===== src/rtl/cordic_pkg.sv =====
// Shared constants, mode encodings and FSM states for the iterative CORDIC engine.
// Angles and gains are Q1.30; consumers shift them down to their own fraction width.
package cordic_pkg;

  localparam int CNT_W = 5;

  localparam logic [1:0] MODE_ROTATE = 2'b00;
  localparam logic [1:0] MODE_VECTOR = 2'b01;

  typedef enum logic [1:0] {
    ST_IDLE = 2'd0,
    ST_PRE  = 2'd1,
    ST_ITER = 2'd2,
    ST_DONE = 2'd3
  } state_t;

  localparam logic signed [63:0] K_Q30   = 64'sd652032874;
  localparam logic signed [63:0] PI_Q30  = 64'sd3373259426;
  localparam logic signed [63:0] PIH_Q30 = 64'sd1686629713;

  // atan(2^-i) scaled by 2^30
  localparam logic [31:0] ATAN_Q30 [32] = '{
    32'd843314857, 32'd497837829, 32'd263043836, 32'd133525159,
    32'd67021686,  32'd33543516,  32'd16775851,  32'd8388437,
    32'd4194283,   32'd2097149,   32'd1048576,   32'd524288,
    32'd262144,    32'd131072,    32'd65536,     32'd32768,
    32'd16384,     32'd8192,      32'd4096,      32'd2048,
    32'd1024,      32'd512,       32'd256,       32'd128,
    32'd64,        32'd32,        32'd16,        32'd8,
    32'd4,         32'd2,         32'd1,         32'd0
  };

endpackage


===== src/rtl/cordic_micro_rot.sv =====
// One combinational CORDIC shift-add micro-rotation, reused every iteration.
// Zero latency; no handshake, the owning FSM decides when results are taken.
module cordic_micro_rot
  import cordic_pkg::*;
#(
  parameter int IW = 34
) (
  input  logic signed [IW-1:0] x,
  input  logic signed [IW-1:0] y,
  input  logic signed [IW-1:0] z,
  input  logic [CNT_W-1:0]     i,
  input  logic [1:0]           mode,
  input  logic signed [IW-1:0] atan_i,
  output logic signed [IW-1:0] x_nxt,
  output logic signed [IW-1:0] y_nxt,
  output logic signed [IW-1:0] z_nxt
);

  logic                 d_pos;
  logic signed [IW-1:0] x_sh;
  logic signed [IW-1:0] y_sh;

  always_comb begin
    // rotate drives z to zero; vector drives y to zero
    d_pos = (mode == MODE_ROTATE) ? ~z[IW-1] : y[IW-1];
    x_sh  = x >>> i;
    y_sh  = y >>> i;
    if (d_pos) begin
      x_nxt = x - y_sh;
      y_nxt = y + x_sh;
      z_nxt = z - atan_i;
    end else begin
      x_nxt = x + y_sh;
      y_nxt = y - x_sh;
      z_nxt = z + atan_i;
    end
  end

endmodule


===== src/rtl/cordic_iter_engine.sv =====
// Iterative CORDIC (rotate: cos/sin, vector: magnitude/atan2), one micro-rotation per clock.
// Result valid ITER+1 cycles after accept; result held until out_ready, in_ready low while busy.
module cordic_iter_engine
  import cordic_pkg::*;
#(
  parameter int DW   = 32,
  parameter int FRAC = 28,
  parameter int ITER = 16
) (
  input  logic                 clk,
  input  logic                 rst_n,
  input  logic                 in_valid,
  output logic                 in_ready,
  input  logic [1:0]           mode,
  input  logic signed [DW-1:0] din_x,
  input  logic signed [DW-1:0] din_y,
  input  logic signed [DW-1:0] din_z,
  output logic                 out_valid,
  input  logic                 out_ready,
  output logic signed [DW-1:0] res0,
  output logic signed [DW-1:0] res1,
  output logic                 out_err
);

  localparam int IW = DW + 2;
  localparam int SH = 30 - FRAC;

  localparam logic signed [IW-1:0] K_I   = IW'(K_Q30 >>> SH);
  localparam logic signed [IW-1:0] PI_I  = IW'(PI_Q30 >>> SH);
  localparam logic signed [IW-1:0] PIH_I = IW'(PIH_Q30 >>> SH);

  state_t state, state_nxt;
  logic [CNT_W-1:0] cnt;
  logic             accept;
  logic             last;

  logic [1:0]           req_mode;
  logic signed [DW-1:0] req_x, req_y, req_z;
  logic signed [IW-1:0] req_x_ext, req_y_ext, req_z_ext;
  logic                 req_legal;
  logic                 vec_zero;

  logic signed [IW-1:0] x, y, z;
  logic signed [IW-1:0] pre_x, pre_y, pre_z;
  logic signed [IW-1:0] rot_x, rot_y, rot_z;
  logic signed [IW-1:0] atan_i;

  assign req_x_ext = {{2{req_x[DW-1]}}, req_x};
  assign req_y_ext = {{2{req_y[DW-1]}}, req_y};
  assign req_z_ext = {{2{req_z[DW-1]}}, req_z};
  assign req_legal = (req_mode == MODE_ROTATE) || (req_mode == MODE_VECTOR);
  assign vec_zero  = (req_x == '0) && (req_y == '0);
  assign atan_i    = IW'($signed({1'b0, ATAN_Q30[cnt]}) >>> SH);

  always_comb begin
    state_nxt = state;
    in_ready  = 1'b0;
    out_valid = 1'b0;
    accept    = 1'b0;
    last      = 1'b0;
    case (state)
      ST_IDLE: begin
        in_ready = 1'b1;
        if (in_valid) begin
          accept    = 1'b1;
          state_nxt = ST_PRE;
        end
      end
      ST_PRE: state_nxt = ST_ITER;
      ST_ITER: begin
        if (cnt == CNT_W'(ITER - 1)) begin
          last      = 1'b1;
          state_nxt = ST_DONE;
        end
      end
      ST_DONE: begin
        out_valid = 1'b1;
        if (out_ready) begin
          in_ready = 1'b1;
          if (in_valid) begin
            accept    = 1'b1;
            state_nxt = ST_PRE;
          end else begin
            state_nxt = ST_IDLE;
          end
        end
      end
      default: state_nxt = ST_IDLE;
    endcase
  end

  // quadrant correction keeps the iteration inside its +/-pi/2 convergence range
  always_comb begin
    pre_x = '0;
    pre_y = '0;
    pre_z = '0;
    if (req_mode == MODE_ROTATE) begin
      pre_x = K_I;
      pre_z = req_z_ext;
      if (req_z_ext > PIH_I) begin
        pre_z = req_z_ext - PI_I;
        pre_x = -K_I;
      end else if (req_z_ext < -PIH_I) begin
        pre_z = req_z_ext + PI_I;
        pre_x = -K_I;
      end
    end else if (req_mode == MODE_VECTOR) begin
      pre_x = req_x_ext;
      pre_y = req_y_ext;
      if (req_x[DW-1]) begin
        pre_x = -req_x_ext;
        pre_y = -req_y_ext;
        pre_z = req_y[DW-1] ? -PI_I : PI_I;
      end
    end
  end

  cordic_micro_rot #(
    .IW(IW)
  ) u_rot (
    .x      (x),
    .y      (y),
    .z      (z),
    .i      (cnt),
    .mode   (req_mode),
    .atan_i (atan_i),
    .x_nxt  (rot_x),
    .y_nxt  (rot_y),
    .z_nxt  (rot_z)
  );

  always_ff @(posedge clk or negedge rst_n) begin
    if (!rst_n) begin
      state    <= ST_IDLE;
      cnt      <= '0;
      req_mode <= MODE_ROTATE;
      req_x    <= '0;
      req_y    <= '0;
      req_z    <= '0;
      x        <= '0;
      y        <= '0;
      z        <= '0;
      res0     <= '0;
      res1     <= '0;
      out_err  <= 1'b0;
    end else begin
      state <= state_nxt;
      if (accept) begin
        req_mode <= mode;
        req_x    <= din_x;
        req_y    <= din_y;
        req_z    <= din_z;
        if ((mode == MODE_ROTATE) || (mode == MODE_VECTOR)) begin
          out_err <= 1'b0;
        end
      end
      if (state == ST_PRE) begin
        x   <= pre_x;
        y   <= pre_y;
        z   <= pre_z;
        cnt <= '0;
      end
      if (state == ST_ITER) begin
        cnt <= cnt + 1'b1;
        if (req_legal) begin
          x <= rot_x;
          y <= rot_y;
          z <= rot_z;
        end
        if (last) begin
          if (!req_legal) begin
            res0    <= '0;
            res1    <= '0;
            out_err <= 1'b1;
          end else if ((req_mode == MODE_VECTOR) && vec_zero) begin
            // a zero vector has no defined angle; report it as all zeros
            res0    <= '0;
            res1    <= '0;
            out_err <= 1'b0;
          end else begin
            res0    <= rot_x[DW-1:0];
            res1    <= (req_mode == MODE_VECTOR) ? rot_z[DW-1:0] : rot_y[DW-1:0];
            out_err <= 1'b0;
          end
        end
      end
    end
  end

endmodule


===== config.mk =====
export PLATFORM = ihp-sg13g2
export DESIGN_NAME = cordic_iter_engine
export DESIGN_NICKNAME = d
export VERILOG_FILES = /design/src/rtl/cordic_pkg.sv /design/src/rtl/cordic_micro_rot.sv /design/src/rtl/cordic_iter_engine.sv
export SDC_FILE = /design/constraint.sdc
export NUM_CORES = 1
export LEC_CHECK = 0
export BUFFER_PORTS_ARGS = -buffer_cell sg13g2_buf_2
export CORE_UTILIZATION = 30
export DETAILED_ROUTE_END_ITERATION = 6
export GPL_TIMING_DRIVEN = 0
export PLACE_DENSITY = 0.52
export SYNTH_ARGS = -nofsm -noshare
export SYNTH_HDL_FRONTEND = slang
export SYNTH_SLANG_ARGS = --single-unit

===== constraint.sdc =====
create_clock -name clk -period 3.8 [get_ports clk]
set_clock_uncertainty 0.15 [all_clocks]
set_input_delay 0.57 -clock clk [delete_from_list [all_inputs] [get_ports clk]]
set_output_delay 0.57 -clock clk [all_outputs]
set_load 0.01 [all_outputs]

# Yosys cells after proc, flatten, opt, wreduce, memory -nomap -nowiden
# Memory sizes are Yosys's and may differ from the RTL's.
# Index checks and enable logic that the tools add are counted.
totals:
  register_bits: 272
  latchBits: 0
  ram_bits: 0
  rom_bits: 1024
  input_bits: 102
  out_inout_bits: 67
  word_cells: 106
  n_memories: 1
mem_list:
  columns: ["memory", "words", "word_bits", "read_ports", "rd_clocked_by_memory_dff", "wr", "line", "source"]
  rows:
  - ["(name not given)", 32, 32, 1, 0, 0, "cordic_iter_engine.sv:53", "assign atan_i = IW'($signed({1'b0, ATAN_Q30[cnt]}) >>> SH);"]
classes:
  n_addsub: 11
  multipliers: 0
  n_div: 0
  magnitude_cmp: 3
  n_eq_ne: 9
  n_shift: 2
  n_mux: 54
  n_bitwise: 2
  n_reduce_logical: 12
op_table:
  columns: ["cell", "n"]
  rows:
  - ["$mux W34", 26]
  - ["$mux W32", 7]
  - ["$add A34 B34 Y34", 2]
  - ["$neg A32 Y34", 2]
  - ["$sshr A34 B5 Y34", 2]
  - ["$sub A34 B34 Y34", 2]
  - ["$logic_not A32 Y1", 2]
  - ["$add A34 B31 Y34", 1]
  - ["$sub A34 B31 Y34", 1]
  - ["$add A32 B31 Y33 const B", 1]
  - ["$sub A32 B31 Y33 const B", 1]
  - ["$gt A32 B30 Y1 const B", 1]
  - ["$lt A32 B30 Y1 const B", 1]
  - ["$mux W1", 13]
  - ["$mux W5", 2]
  - ["$pmux W2 S4", 1]
  - ["$eq A2 B1 Y1 const B", 3]
  - ["$ge A6 B6 Y1 const B", 1]
  - ["$logic_not A2 Y1", 3]
  - ["$mux W2", 3]
  - ["$ne A2 B2 Y1 const B", 3]
  - ["$not A5 Y6", 1]
  - ["$add A5 B1 Y5 const B", 1]
  - ["$eq A5 B4 Y1 const B", 1]
  - ["8 further kinds", 12]

# Depth between registers and ports, before layout
# Gate-level depths: netlist of run 1.
logic_depth:
  word_depth: 9
  mapped_depth: 35
  ltp_nobuf: 23

# By module
# Synthesis of run 1 repeated with hierarchy kept, for this count alone.
hier_totals:
  hier_cells: 3915
  hier_area_um2: 53073.9
by_module_without_submodules:
  columns: ["mod", "instances", "cells_per_inst", "area_each_um2", "seq_area_each_um2"]
  rows:
  - ["cordic_iter_engine", 1, 1693, 27282.2, 13325.0]
  - ["cordic_micro_rot", 1, 2222, 25791.7, 0.0]

# Least setup slack after synthesis of run 1
# Ideal clock, no wire load.
synth_path:
  path_kind: "flip-flop to flip-flop"
  start: "register cnt[0]"
  end: "register y[32]"
  setup_ns: 0.135
  arrival_time_ns: 3.858
  t_required_ns: 3.515
  path_slack_ns: -0.343
  path_stages_with_launch: 32
  cell_sequence: "dfrbpq_1 > buf_8 > buf_16 > mux4_1 > a21o_1 > a221oi_1 > and2_1 > buf_4 > nand3_1 > buf_4 > or4_1 > and3_1 > buf_1 > xnor2_1 > or4_1 > a21o_1 > buf_4 > a21o_1 > a221oi_1 > nand4_1 > a22oi_1 > nor3_2 > a221oi_1 > o21ai_1 > buf_4 > a22oi_1 > o21ai_1 > a21oi_2 > a21o_1 > buf_8 > mux2_1 > nor4_2"
synth_via:
  elab_chain_cells: 5
  elab_cells_between_ends: 6
  cone_classes: "2 x add/sub; 1 x shift; 3 x mux"
synth_rtl:
  columns: ["element", "line", "source"]
  rows:
  - ["from (decl)", "cordic_iter_engine.sv:33", "logic [CNT_W-1:0] cnt;"]
  - ["from (signal assigned)", "cordic_iter_engine.sv:164", "cnt <= cnt + 1'b1;"]
  - ["$sshr A34 B5 Y34 *", "cordic_micro_rot.sv:26", "x_sh = x >>> i;"]
  - ["$sub A34 B34 Y34 / $add A34 B34 Y34 (equally long branches)", "cordic_micro_rot.sv:34, cordic_micro_rot.sv:30", null]
  - ["$mux W34 *", "cordic_micro_rot.sv:28", "if (d_pos) begin"]
  - ["$mux W34 *", "cordic_iter_engine.sv:165", "if (req_legal) begin"]
  - ["$mux W34 *", "cordic_iter_engine.sv:163", "if (state == ST_ITER) begin"]
  - ["to (signal assigned)", "cordic_iter_engine.sv:159", "y <= pre_y;"]
  - ["to (signal assigned)", "cordic_iter_engine.sv:167", "y <= rot_y;"]
  - ["to (decl)", "cordic_iter_engine.sv:43", "logic signed [IW-1:0] x, y, z;"]
# Every way passes the cells marked *; elsewhere a longest branch is shown, timed or not.
# A chain may end at the register's enable or synchronous reset.

# Final worst setup path of run 1
layout_path:
  start: "register cnt[0]"
  end: "register res1[7]"
layout_via:
  elab_chain_cells: 9
  elab_cells_between_ends: 18
  cone_classes: "4 x add/sub; 1 x eq/ne; 1 x shift; 9 x mux; 1 x bitwise; 1 x reduce/logical; 1 x memory"
layout_rtl:
  columns: ["element", "line", "source"]
  rows:
  - ["$not A5 Y6 (implied by the code)", "cordic_iter_engine.sv:53", null]
  - ["$mem_v2 Z32 W32", null, null]
  - ["$mux W32 (implied by the code) (2 in series)", "cordic_iter_engine.sv:53", null]
  - ["$add A34 B31 Y34 / $sub A34 B31 Y34 (equally long branches)", "cordic_micro_rot.sv:35, cordic_micro_rot.sv:31", null]
  - ["$mux W34", "cordic_micro_rot.sv:28", null]
  - ["$mux W32", "cordic_iter_engine.sv:182", "res1 <= (req_mode == MODE_VECTOR) ? rot_z[DW-1:0] : rot_y[DW-1:0];"]
  - ["$mux W32", "cordic_iter_engine.sv:175", "end else if ((req_mode == MODE_VECTOR) && vec_zero) begin"]
  - ["$mux W32", "cordic_iter_engine.sv:171", "if (!req_legal) begin"]
  - ["to (signal assigned)", "cordic_iter_engine.sv:182", null]
  - ["to (decl)", "cordic_iter_engine.sv:21", "output logic signed [DW-1:0] res1,"]
# Parallel ways exist; a longest one is shown, timed or not. The select of a mux whose other input is x is not followed.

==> results of run 1 <==
-- state kept, by name, indices dropped and copies added (netlist names) --
register and count:
res1 32, out_err 1, req_x 32, cnt 5, x 34, z 34, state 2, res0 32
req_z 32, req_y 32, y 34, req_mode 2
-- layout by cell type (no fill, tap or decap), types with 115 or more instances in the layout --
cell type,n
a21oi_1,223
buf_1,914
buf_16,134
buf_2,376
buf_8,128
dfrbpq_1,270
inv_1,115
mux2_1,232
nand2_1,296
nor2_1,268
o21ai_1,362
xnor2_1,249
-- timing repair --
item                                    4_1_cts  5_1_grt
pin swaps                                   252      145
endpoints found under the setup margin      172      160
hold endpoints to repair                      0        0
resized for setup                           662      103
hold buffers                                  0        0
setup buffers                               521      126
-- worst paths after layout --
| path | end | startpoint | slack, ps | depth (start not counted) |
|---|---|---|---|---|
| hold / removal | res1[9] | res1[9] | 140 | 2 |
| min in group asynchronous | x[16] | rst_n | 620 | 2 |
| setup reg to reg | res1[7] | cnt[0] | -1560 | 53 |
| setup / recovery | res1[7] | cnt[0] | -1560 | 53 |
| hold reg to reg | res1[9] | res1[9] | 140 | 2 |
| max in group asynchronous | req_x[12] | rst_n | 1790 | 6 |
-- cell families after synthesis --
| family | synth area share (%) |
|---|---|
| AO/OA/AOI/OAI | 18.4 |
| AND/OR/NAND/NOR | 21.7 |
| XOR/XNOR | 8.57 |
| multiplexers | 14.4 |
| buffers and inverters | 11.9 |
| flip-flops | 25.0 |
-- area by class of cell --
class | count | area [sq um] | share of cell area [%]
Antenna cell | 3 | 16.3 | 0.0236
Multi-Input combinational cell | 2912 | 34600 | 50.1
Inverter | 121 | 695 | 1.01
Sequential cell | 272 | 13300 | 19.3
Buffer | 538 | 6580 | 9.51
Timing Repair Buffer | 1056 | 11700 | 16.9
Clock buffer | 49 | 2220 | 3.22
-- routing by layer --
metal	up-vias	share of wire [%]
Metal5	-	1.5
Metal4	293	16
Metal3	2639	43
Metal2	16800	39
Metal1	15900	-
-- per-stage QoR --
step           utilization (%)  hold WS, ps
6_report                  39.2          136
5_1_grt                   39.2          155
4_1_cts                   38.6          135
3_5_place_dp              32.5          128
3_3_place_gp              31.2          122
2_1_floorplan                -          132
-- worst max-delay path, delay by kind of cell (launching register included) --
family          cells  cell delay [ps]
compound gates      5              500
flops               1              190
simple gates        4              380
xor+xnor            1              160
buf+inv            39             3010
mux                 4              820
==> impl_results.md, run 1 <==
- CTS tree: done
- Worst setup EP type: register
- Deepest level of the CTS H-tree: 3
- Root Driver: buf_16
- Finished Layout Cells: just under 5k
- Area growth syn-to-layout: 29.9%
- Share of layout cells above drive strength 1: approximately a fifth
- Largest net degree at the start of global routing: 9
- Wire per inst: 46.2 um
- Cells after DPL: ~4.4k
- DRT iter0 DRCs: 3829
- Die height: ~460 um
- Final hold vios: 0
- Initial core utilization: around 30%
- Post-place setup slack: -3790 ps
- Die Wd: 456 um
- PortBufs: 168
- CTS clk-pin slew, worst paths: about 30 ps
- Initial antenna violation count: 2
- Final worst path period share: 141%
- Area post-placement: roughly 57000 sq um
- Main synth FF type: dfrbpq_1
- Synth top area share: about a quarter
- Setup violations, final: a little over 100
- Worst Path Max Fanout: 8
- Worst-Margin Slew: between 600 and 700 ps
- Vias per cell: about 7.2
- # nets final: between 5k and 6k
- Worst-Skew Late Latency: 290 ps
- Max-fanout violation count: 1
- Cells after Synth: between 3k and 4k
- # IOs: about 170
- Slowest cell on the critical path: mux2_2
- # Taps: 0
- Metal4 Use GR: under 10%
- Worst hold path type: register to register
- Slew HR: roughly three quarters
- Global-route wire length before repair: around 310000 um
- Sink Count: roughly 270
- CP Launch Type: register
- Global routing usage on Metal2: around 28%
- WP data required: 3810 ps
- GR Metal3 Demand/Resource: 21.9%
- Flops & latches, synth: 272
- Synth warn: 1
- Failing checks: max-fanout violations, negative setup slack
- Total congestion overflow: 0
- Critical path class: register to register
- Fmax: 186 MHz
- Via Count: ~36k
- Number of max-cap violations: 0
- Remaining design rule violation count: 0
- Fill count: 11.2k
- GP Congestion: around 0.62
- Largest area contributor in the netlist: dfrbpq_1
- Critical path's largest stage delay: between 200 and 250 ps
- Metal4 WL: around 36000 um
- RSZ-0062 raised after global routing: yes
- Total GRT Usage: a little over an eighth
- Final instance area: 69100 sq um
- Register area share after synthesis: between 20% and 30%
- Dpl hpwl: 183000 um
- Worst setup margin: -1560 ps
- Die area: roughly 210000 sq um
- Synth unique cells: 40
- Metal2 WL: about 90000 um
- Status: finished with violations
- Setup TNS: -66890 ps
- Most frequent cell after synthesis: o21ai_1
- WL final: 229000 um
- Syn avg cell area: 13.7 sq um
- Floorplan Core Area: 176000 sq um
- Vias in the first global route: 33.9k
- Final ANT Viol Nets: 0
- Row count: ~110
- Area contributors post-synth: dfrbpq_1 (25%), mux2_1 (8.2%), xnor2_1 (6.8%)
- CTS buffer count: 43
- Cell Area, Synth: roughly 53000 sq um
- WP data arrival: ~5400 ps
- GRT busiest layer: Metal2
- Min cycle time layout: about 5400 ps
- Metal3 wire length: between 90000 and 100000 um
- Mapped Nets: 3977
- Final Max Slew Viols: 0
- Deepest clock path buffer count: 3
- DRT Pass-1 Iters: 5
- Crit path top cell by count: buf_1
- Most frequent cells after synthesis: o21ai_1 (362), buf_1 (346), nand2_1 (319)
Power of run 1 is left out: the tool's default activity adds up to more than one toggle a clock period on the data nets, which glitch-free logic cannot reach.
==> run 2: changes to the inputs <==
--- a/config.mk
+++ b/config.mk
@@ -6,10 +6,11 @@
 export NUM_CORES = 1
 export LEC_CHECK = 0
 export BUFFER_PORTS_ARGS = -buffer_cell sg13g2_buf_2
+export CORE_MARGIN = 25
 export CORE_UTILIZATION = 30
 export DETAILED_ROUTE_END_ITERATION = 6
 export GPL_TIMING_DRIVEN = 0
-export PLACE_DENSITY = 0.52
+export PLACE_DENSITY = 0.5
 export SYNTH_ARGS = -nofsm -noshare
 export SYNTH_HDL_FRONTEND = slang
 export SYNTH_SLANG_ARGS = --single-unit
==> constraint.sdc (replaced) <==
create_clock -name clk -period 6.2 [get_ports clk]
set_clock_uncertainty 0.15 [all_clocks]
set_input_delay 0.93 -clock clk [delete_from_list [all_inputs] [get_ports clk]]
set_output_delay 0.93 -clock clk [all_outputs]
set_load 0.01 [all_outputs]
==> run 2 against run 1 <==
  * The run now ends clean
  * Die area rose by 6.7%
  * Flip-flop and latch count stayed put
  * Worst hold slack worse by 6.2 ps
  * Sequential share of layout area is 3.0 points higher
  * Clock-buffer cell count did not move
  * Register-to-register slack better by 1800 ps
  * Utilization decreased by 5.3 points
  * Non-clock buffer count is 522 lower
  * Global-route usage decreased by 1.8 points
  * Critical path depth decreased by 16
  * Worst setup slack better by 1800 ps
  * Largest cell class unchanged
  * Highest routed layer unchanged
==> impl_results.md, run 2 (synthesized netlist as in run 1, its figures left out) <==
- Status: finished, final reports clean
- CP Launch Type: register
- DRT iter0 DRCs: 3241
- Critical path class: register to register
- Final core utilization: 33.9%
- Die Wd: roughly 470 um
- WP data arrival: approximately 6000 ps
- Reg2reg path depth: 37
- Max-fanout violation count: 0
- CP bufs+invs: 25
- Slew HR: a little under three quarters
- # Taps: 0
- Sink Count: 272
- Worst hold path type: register to register
- Worst Hold Depth: 2
- Largest net degree at the start of global routing: 9
- PortBufs: 168
- Min cycle time layout: about 6000 ps
- Remaining design rule violation count: 0
- Vias per cell: around 7.3
- Slowest cell on the critical path: or3_2
- Fill count: 11.8k
- Area growth syn-to-layout: 12.3%
- Wire per inst: around 48 um
- Fmax: about 170 MHz
- CTS buffer count: 43
- Final hold vios: 0
- Metal2 WL: 89500 um
- Row count: ~110
- Total congestion overflow: 0
- Via Count: about 33k
- Global-route wire length before repair: ~290000 um
- CTS Hold Bufs: 0
- Floorplan Core Area: 176000 sq um
- Final worst path period share: 96.6%
- Initial core utilization: ~30%
- Area post-placement: approximately 57000 sq um
- WL final: 212000 um
- Top flop regs: x: 34 flops, y: 34 flops, z: 34 flops
- CP Depth: 37
- CTS tree: done
- Final instance area: approximately 60000 sq um
- Metal4 WL: 22000 um
- GP Congestion: about 0.59
- Worst-Skew Late Latency: 310 ps
- WP data required: 6190 ps
- Final ANT Viol Nets: 0
- Crit-path leading delay family: buffers and inverters
- Worst-Margin Slew: between 700 and 800 ps
- Vias in the first global route: approximately 31k
- Commonest non-fill, non-tap cells in the layout: buf_1 (602), o21ai_1 (362), buf_2 (327), nand2_1 (318), nor2_1 (307)
- Root Driver: buf_16
- Die height: roughly 470 um
- Initial antenna violation count: 1
- Worst setup EP type: register
- Dpl hpwl: between 150000 and 200000 um
- Share of layout cells above drive strength 1: approximately an eighth
- Worst Path Max Fanout: 8
- Deepest level of the CTS H-tree: 3
- Number of max-cap violations: 0
- Crit path top cell by count: buf_2
- Cells after DPL: 4359
- Finished Layout Cells: around 4.4k
- # IOs: about 170
- Die area: roughly 220000 sq um
- Setup violations, final: 0
- CTS clk-pin slew, worst paths: approximately 30 ps
- Most common cell after layout, fill and taps aside: buf_1
- Metal3 wire length: approximately 98000 um
- RSZ-0062 raised after global routing: no
- Deepest clock path buffer count: 3
- Final Max Slew Viols: 0
- # nets final: about 4.5k
- Critical path's largest stage delay: between 200 and 250 ps
- DRT Pass-1 Iters: 5
- Total GRT Usage: between 10% and 20%
## run 2: cell count changes in the layout (fill, tap and decap cells not counted), moves of 17 or more
cell,before,now
nor4_1,12,29
nor3_2,40,6
nand2_2,25,3
nor4_2,30,13
nand2_1,296,318
nor2_2,45,6
buf_1,914,602
a21oi_2,62,12
nor2_1,268,307
buf_2,376,327
a21oi_1,223,273
nor3_1,65,99
buf_8,128,40
buf_16,134,53
## run 2: worst paths after layout
kind                                  start        to  slack [ps]
worst max-delay path            req_mode[1]  res1[29]         210
worst min-delay path                res1[2]   res1[2]         130
worst max register to register  req_mode[1]  res1[29]         210
worst min register to register      res1[2]   res1[2]         130
max in group asynchronous             rst_n      y[3]        3810
min in group asynchronous             rst_n      z[0]        1030
## run 2: repair_timing
action / in CTS / in global routing
endpoints found under the setup margin: 93 / 39
pin swaps: 8 / 10
hold endpoints to repair: 0 / 0
resized for setup: 63 / 47
setup buffers: 7 / 11
## run 2: per-stage QoR
step | TNS [ps] | worst slack, ps | hold slack [ps]
after floorplan | 0 | 2060 | 132
after global placement | 0 | 806 | 123
after detailed placement | -81280 | -1600 | 126
after CTS | 0 | 3.85 | 133
after global routing | 0 | 13.3 | 144
final | 0 | 213 | 130
## run 2: layout make-up
cell class | instances | area, sq um | share of cell area, %
multi-input cells | 2912 | 33600 | 56.3
flip-flops and latches | 272 | 13300 | 22.3
plain buffers | 570 | 5670 | 9.49
clock buffers | 49 | 2220 | 3.72
inverters | 121 | 673 | 1.13
diodes | 1 | 5.44 | 0.00911
repair buffers | 502 | 4230 | 7.07
## run 2: routing by layer
metal / track usage (%) / vias to the layer above / part of all wire (%)
Metal1: - / 14800 / -
Metal2: 25.7 / 15700 / 42
Metal3: 20.1 / 1866 / 46
Metal4: 2.34 / 152 / 10
Metal5: 0.331 / - / 1.2
## run 2: tightest hold or removal path: cells and delay by family (launching register included)
family	cells	cell delay, ps
AO/OA/AOI/OAI	1	40
AND/OR/NAND/NOR	1	40
flip-flops	1	170
Power of run 2 is left out for the same reason.
